**src/rtl/decode_stage.sv**
```systemverilog
// Instruction decode stage: register file with write-back bypass,
// main control decode and the ID/EX pipeline register.
module decode_stage #(
    parameter int DATA_W = 32,
    parameter int REG_N  = 32
) (
    input  logic              CLK,
    input  logic              RST,
    input  logic [DATA_W-1:0] id_instr,
    input  logic [DATA_W-1:0] id_npc,
    input  logic              hold,
    input  logic              flush,
    input  logic              wb_we,
    input  logic [4:0]        wb_addr,
    input  logic [DATA_W-1:0] wb_data,
    output logic [DATA_W-1:0] ex_npc,
    output logic [DATA_W-1:0] ex_rd1,
    output logic [DATA_W-1:0] ex_rd2,
    output logic [DATA_W-1:0] ex_imm,
    output logic [4:0]        ex_rt,
    output logic [4:0]        ex_rd,
    output logic [1:0]        ex_wb,
    output logic [2:0]        ex_m,
    output logic [3:0]        ex_ex
);

    typedef struct packed {
        logic       reg_dst;
        logic       alu_src;
        logic       mem_to_reg;
        logic       reg_write;
        logic       mem_read;
        logic       mem_write;
        logic       branch;
        logic [1:0] alu_op;
    } ctrl_t;

    localparam logic [5:0] OP_RTYPE = 6'h00;
    localparam logic [5:0] OP_LW    = 6'h23;
    localparam logic [5:0] OP_SW    = 6'h2B;
    localparam logic [5:0] OP_BEQ   = 6'h04;

    logic [5:0]        opcode;
    logic [4:0]        rs;
    logic [4:0]        rt;
    logic [4:0]        rd;
    logic [DATA_W-1:0] imm_ext;
    logic [DATA_W-1:0] rs_val;
    logic [DATA_W-1:0] rt_val;
    logic              wr_en;
    ctrl_t             ctrl;

    logic [DATA_W-1:0] rf [REG_N];

    assign opcode  = id_instr[31:26];
    assign rs      = id_instr[25:21];
    assign rt      = id_instr[20:16];
    assign rd      = id_instr[15:11];
    assign imm_ext = {{(DATA_W-16){id_instr[15]}}, id_instr[15:0]};

    // Indices past REG_N behave like $zero: never written, read as 0.
    assign wr_en = wb_we && (wb_addr != 5'd0) && (int'(wb_addr) < REG_N);

    always_ff @(posedge CLK) begin
        if (RST) begin
            for (int i = 0; i < REG_N; i++) begin
                rf[i] <= '0;
            end
        end else if (wr_en) begin
            rf[wb_addr] <= wb_data;
        end
    end

    // Write-back in the same cycle wins over the stored value.
    always_comb begin
        rs_val = '0;
        if (rs != 5'd0 && int'(rs) < REG_N) begin
            if (wr_en && wb_addr == rs) begin
                rs_val = wb_data;
            end else begin
                rs_val = rf[rs];
            end
        end
    end

    always_comb begin
        rt_val = '0;
        if (rt != 5'd0 && int'(rt) < REG_N) begin
            if (wr_en && wb_addr == rt) begin
                rt_val = wb_data;
            end else begin
                rt_val = rf[rt];
            end
        end
    end

    always_comb begin
        ctrl = '0;
        unique case (1'b1)
            opcode == OP_RTYPE: begin
                ctrl.reg_dst   = 1'b1;
                ctrl.reg_write = 1'b1;
                ctrl.alu_op    = 2'b10;
            end
            opcode == OP_LW: begin
                ctrl.alu_src    = 1'b1;
                ctrl.mem_to_reg = 1'b1;
                ctrl.reg_write  = 1'b1;
                ctrl.mem_read   = 1'b1;
            end
            opcode == OP_SW: begin
                ctrl.alu_src   = 1'b1;
                ctrl.mem_write = 1'b1;
            end
            opcode == OP_BEQ: begin
                ctrl.branch = 1'b1;
                ctrl.alu_op = 2'b01;
            end
            default: ctrl = '0;
        endcase
    end

    // Flush still captures the data fields; only the control bits bubble.
    always_ff @(posedge CLK) begin
        if (RST) begin
            ex_npc <= '0;
            ex_rd1 <= '0;
            ex_rd2 <= '0;
            ex_imm <= '0;
            ex_rt  <= '0;
            ex_rd  <= '0;
            ex_wb  <= '0;
            ex_m   <= '0;
            ex_ex  <= '0;
        end else if (flush || !hold) begin
            ex_npc <= id_npc;
            ex_rd1 <= rs_val;
            ex_rd2 <= rt_val;
            ex_imm <= imm_ext;
            ex_rt  <= rt;
            ex_rd  <= rd;
            if (flush) begin
                ex_wb <= '0;
                ex_m  <= '0;
                ex_ex <= '0;
            end else begin
                ex_wb <= {ctrl.reg_write, ctrl.mem_to_reg};
                ex_m  <= {ctrl.branch, ctrl.mem_read, ctrl.mem_write};
                ex_ex <= {ctrl.reg_dst, ctrl.alu_op, ctrl.alu_src};
            end
        end
    end

endmodule
```
**config.mk**
```make
export PLATFORM = ihp-sg13g2
export DESIGN_NAME = decode_stage
export DESIGN_NICKNAME = d
export VERILOG_FILES = /design/src/rtl/decode_stage.sv
export SDC_FILE = /design/constraint.sdc
export NUM_CORES = 2
export LEC_CHECK = 0
export CAP_MARGIN = 15
export CELL_PAD_IN_SITES_DETAIL_PLACEMENT = 1
export CELL_PAD_IN_SITES_GLOBAL_PLACEMENT = 1
export CORE_ASPECT_RATIO = 0.8
export CORE_MARGIN = 30
export CORE_UTILIZATION = 40
export DETAILED_ROUTE_END_ITERATION = 7
export DONT_BUFFER_PORTS = 1
export PLACE_DENSITY_LB_ADDON = 0.3
export SYNTH_ARGS = -nofsm -noshare
export SYNTH_HDL_FRONTEND = slang
export SYNTH_SLANG_ARGS = --single-unit
```
**constraint.sdc**
```tcl
create_clock -name CLK -period 3.55 [get_ports CLK]
set_clock_uncertainty 0.1 [all_clocks]
set_input_delay 0 -clock CLK [delete_from_list [all_inputs] [get_ports CLK]]
set_output_delay 0 -clock CLK [all_outputs]
set_load 0.01 [all_outputs]
```
* Word-level counts from Yosys, hierarchy flattened
Memory sizes are Yosys's and may differ from the RTL's.
Index checks and enable logic that the tools add are counted.
** Operators by class
- Equal/unequal tests :: 5
- Multiplexer cells :: 22
- Reduce and logical (&&, ||, !) cells :: 12
** Operator list (number)
- $mux W32 :: 5
- $reduce_or A32 Y1 :: 1
- $reduce_bool A5 Y1 :: 3
- $eq A6 B6 Y1 const B :: 2
- $mux W1 :: 12
- $eq A5 B5 Y1 :: 2
- $eq A6 B3 Y1 const B :: 1
- $logic_not A6 Y1 :: 1
- $mux W5 :: 1
- $mux W4 :: 1
- $pmux W2 S2 :: 1
- $reduce_or A2 Y1 :: 2
- $logic_and A1 B1 Y1 :: 3
- $mux W3 :: 1
- $mux W2 :: 1
- $logic_not A1 Y1 :: 1
- $logic_or A1 B1 Y1 :: 1
** Word-level totals
- Register bits :: 131
- Memory bits (writable) :: 1024
- Input bits :: 106
- Output and inout bits :: 147
- Logic and storage cells :: 49
- Memories :: 1
** Memory list
- rf :: words 32, bits a word 32, read ports 2, clocked after Yosys merged registers in 0, write ports 32, RTL line 53 : logic [DATA_W-1:0] rf [REG_N];

* Longest topological paths before layout
- Depth after elaboration :: 7
- Gate-level depth with buffers :: 11

* Least setup slack after synthesis
No wires, ideal clock.
- Path type :: input to register
- Start point :: in id_instr[21]
- End point :: reg ex_rd1[10]
- Setup time :: 0.122 ns
- Arrival time :: 1.038 ns
- Slack :: 2.290 ns
- Stages :: 8
- Buffers on the path :: 4
- Path through :: buf_4 -> buf_4 -> buf_8 -> buf_4 -> mux4_1 -> mux4_1 -> a22oi_1 -> nand2_2
** On the way
- Word-level cells in the longest chain between the ends :: 4
- Elaborated cells on any way between the ends :: 6
- Those cells by class :: eq/ne (1); mux (2); reduce/logical (2); memory (1)
** Ends and longest elaborated chain
- start: declaration :: RTL line 9 : input logic [DATA_W-1:0] id_instr,
- branches (longest 3 deep; another with $mem_v2 Z32 W32)
- $mux W32 (*) :: RTL line 77 : if (rs != 5'd0 && int'(rs) < REG_N) begin
- end signal: assignment :: RTL line 137 : ex_rd1 <= rs_val;
- end: declaration :: RTL line 17 : output logic [DATA_W-1:0] ex_rd1,
Mark *: on every way between the ends.
A chain may end at the register's enable or synchronous reset.

==> impl_metrics.json <==
{
  "status": "complete, but fails checks",
  "violations": "hold timing, fanout limit",
  "drc_errors": 0,
  "cp_max_fo": 124,
  "rsz0062_at_grt": "no",
  "gp_congestion": 0.551,
  "place_hpwl_um": 235000,
  "synth_top_area_frac": 0.453,
  "ant_nets": 0,
  "syn-cell-area_um2": 121000,
  "yosysTopAreaCell": "dfrbpq_1",
  "pin_count": 253,
  "track_usage": 0.120,
  "fin_tns_setup_ns": 0,
  "ys_warn_count": 1,
  "vias": 55200,
  "rows": 129,
  "maxCapViolations": 0,
  "leakage_uw": 10.0,
  "fmax_mhz": 307,
  "swShare": 0.169,
  "fill_cells": 19600,
  "p_sw_uw": 5410,
  "post-cts-setup-buffer-count": 0,
  "vias_per_cell": 6.65,
  "cts-buffers-inserted": 189,
  "clkPwrFrac": 0.394,
  "clock-sinks": 1115,
  "vdd_drop_max_v": 0.0105,
  "grt_pass1_vias": 54900,
  "insertion_delay_ns": 0.45,
  "power_density_nw_per_um2": 229,
  "critPathLaunchType": "primary input",
  "dieArea_um2": 372000,
  "path_clk_slew_ns": 0.03,
  "rr_startpoint": "rf[1][19]",
  "max_slew_margin": 0.540,
  "port_buffers": 0,
  "final_max_slew_viol_count": 0,
  "wl_per_cell_um": 44.8,
  "final-setup-viol-count": 0,
  "drive_gt1_frac": 0.0391,
  "yosysSeqAreaShare": 0.453,
  "coreArea_um2": 299000,
  "hold_path_startpoint": "id_instr[16]",
  "synthesis.instances": 6526,
  "drt-initial-drc-count": 3858,
  "synth-seq-cells": 1115,
  "layout_commonest_cell": "nand2_1",
  "period_share": 0.918,
  "tap_cells": 0,
  "clock_path_buffers": 4,
  "reg2reg_to": "ex_rd2[19]",
  "antenna_found_initial": 20,
  "die_w_um": 674,
  "hp-class": "in -> reg",
  "gr-total-overflow": 0,
  "yosys-top-cells-area": "dfrbpq_1 45%, mux4_1 14%, o21ai_1 8.5%, nand2b_1 8.0%, nand2_1 7.3%",
  "crit_path_end": "rf[11][5]",
  "final_cell_area_um2": 140000,
  "combPwrFrac": 0.065,
  "fin_nets": 8381,
  "grt_pass1_wl_um": 501000,
  "cp-end-kind": "register",
  "intPower_uw": 26600,
  "areaGrowthSynthToFinish_pct": 16.0,
  "cts_tree": "built",
  "die_h_um": 551,
  "final_cell_mix": "1214 x nand2_1, 1128 x o21ai_1, 1115 x dfrbpq_1, 1115 x tiehi, 1058 x nand2b_1",
  "netlist-cell-type-count": 40,
  "grt_start_max_net_pins": 304,
  "holdPathStages": 4,
  "firstDrtPassIters": 5,
  "worst-r2r-cell-count": 7,
  "power_frac_seq": 0.541,
  "initial_utilization": 0.403,
  "finalHoldViolCount": 27,
  "required_ns": 3.77,
  "drv_fanout": 4,
  "holdWs_ns": -0.109,
  "dp.cells": 7481,
  "critPathKind": "in -> reg",
  "period_needed_ns": 3.26,
  "worstMarginPinSlew_ns": 1.15,
  "placed_area_um2": 123000,
  "fin_cells": 8298,
  "drt_wl_total_um": 372000,
  "critPathArrivalTime_ns": 3.48,
  "startpoint": "RST",
  "cts_root_buffer": "buf_16",
  "rrSetupSlack_ns": 1.71,
  "avgSynthCellArea_um2": 18.5,
  "total_power_uw": 32000,
  "htree_levels": 5
}
-- cells in the mapped netlist (all sizes together) --
master / count
nand3: 40
mux4: 447
nor2b: 21
a221oi: 47
nand2b: 1058
nor2: 75
nor3: 18
a21oi: 119
inv: 26
xor2: 6
a22oi: 154
nand2: 1235
a21o: 5
o21ai: 1128
nor4: 4
buf: 757
mux2: 179
tiehi: 1
or4: 1
and2: 44
nand3b: 7
or2: 8
and4: 3
and3: 8
nand4: 16
dfrbpq: 1115
xnor2: 3
or3: 1
-- cell type report --
type | count | area, um^2 | share of cell area
Multi-Input combinational cell | 4627 | 55100 | 0.393
Sequential cell | 1115 | 54600 | 0.390
Timing Repair Buffer | 1201 | 12800 | 0.0914
Clock buffer | 202 | 9160 | 0.0655
Tie cell | 1115 | 8090 | 0.0578
Inverter | 26 | 149 | 0.00106
Antenna cell | 12 | 65.3 | 0.000467
-- how the worst min path moves through the flow --
| stage | endpoint | slack, ns |
|---|---|---|
| floorplan | ex_imm[0] | 0.01 |
| global placement | ex_npc[28] | 0.01 |
| detailed placement | ex_npc[8] | 0.02 |
| CTS | ex_rd1[30] | 0.005 |
| global route | rf[2][21] | 0.008 |
| finish | ex_rd2[2] | -0.11 |
-- through the flow --
stage	hold slack, ns	setup WS (ns)	util
after floorplan	0.0104	2.29	-
after global placement	0.0130	0.562	0.410
after detailed placement	0.0173	0.517	0.410
after CTS	0.00504	0.0132	0.462
after global routing	0.00848	0.0210	0.468
final	-0.109	0.293	0.468
-- layer usage --
metal / routed length, um / track usage / share of wire
Metal5: 1080 / 0.000108 / 0.0029
Metal2: 176000 / 0.269 / 0.47
Metal3: 180000 / 0.213 / 0.48
Metal4: 14600 / 0.00214 / 0.039
-- cell families after synthesis --
group,share of synthesized area
and+or+nand+nor,0.173
AOI/OAI and AO/OA,0.114
DFF,0.453
buffers and inverters,0.0911
muxes,0.168
xor gates and xnor gates,0.00108
other,0.0000601
-- power by group through the flow --
stage	sequential [uW]	combinational [uW]	clock, uW
floorplan	17400	1590	0
global placement	17400	1590	0
detailed placement	17400	1610	0
CTS	17300	2000	12600
global route	17300	2350	13100
finish	17300	2080	12600
-- worst max-delay path, cell delays in order --
cell and delay (ns):
buf_8 0.09, dlygate4sd3_1 0.37, buf_1 0.10, buf_1 0.14, buf_1 0.12, buf_1 0.13
buf_1 0.19, nand2b_1 0.16, nor2_2 0.08, dlygate4sd3_1 0.44, nand3b_1 0.21, nor2_2 0.29
buf_1 0.29, buf_1 0.27, nand2_1 0.10, o21ai_1 0.06, dlygate4sd3_1 0.39
-- sequential cells by signal (all words and copies together) (netlist names) --
signal  count
ex_imm     16
ex_ex       3
ex_rd1     32
ex_rt       5
ex_rd2     32
rf        992
ex_npc     32
ex_m        1
ex_wb       2
-- timing repair --
item	4_1_cts	5_1_grt
hold buffers	390	7
setup endpoints to repair	0	2
endpoints found under the hold margin	1115	6
resized for setup	0	1
No activity file was read; power rests on OpenSTA's default activity.
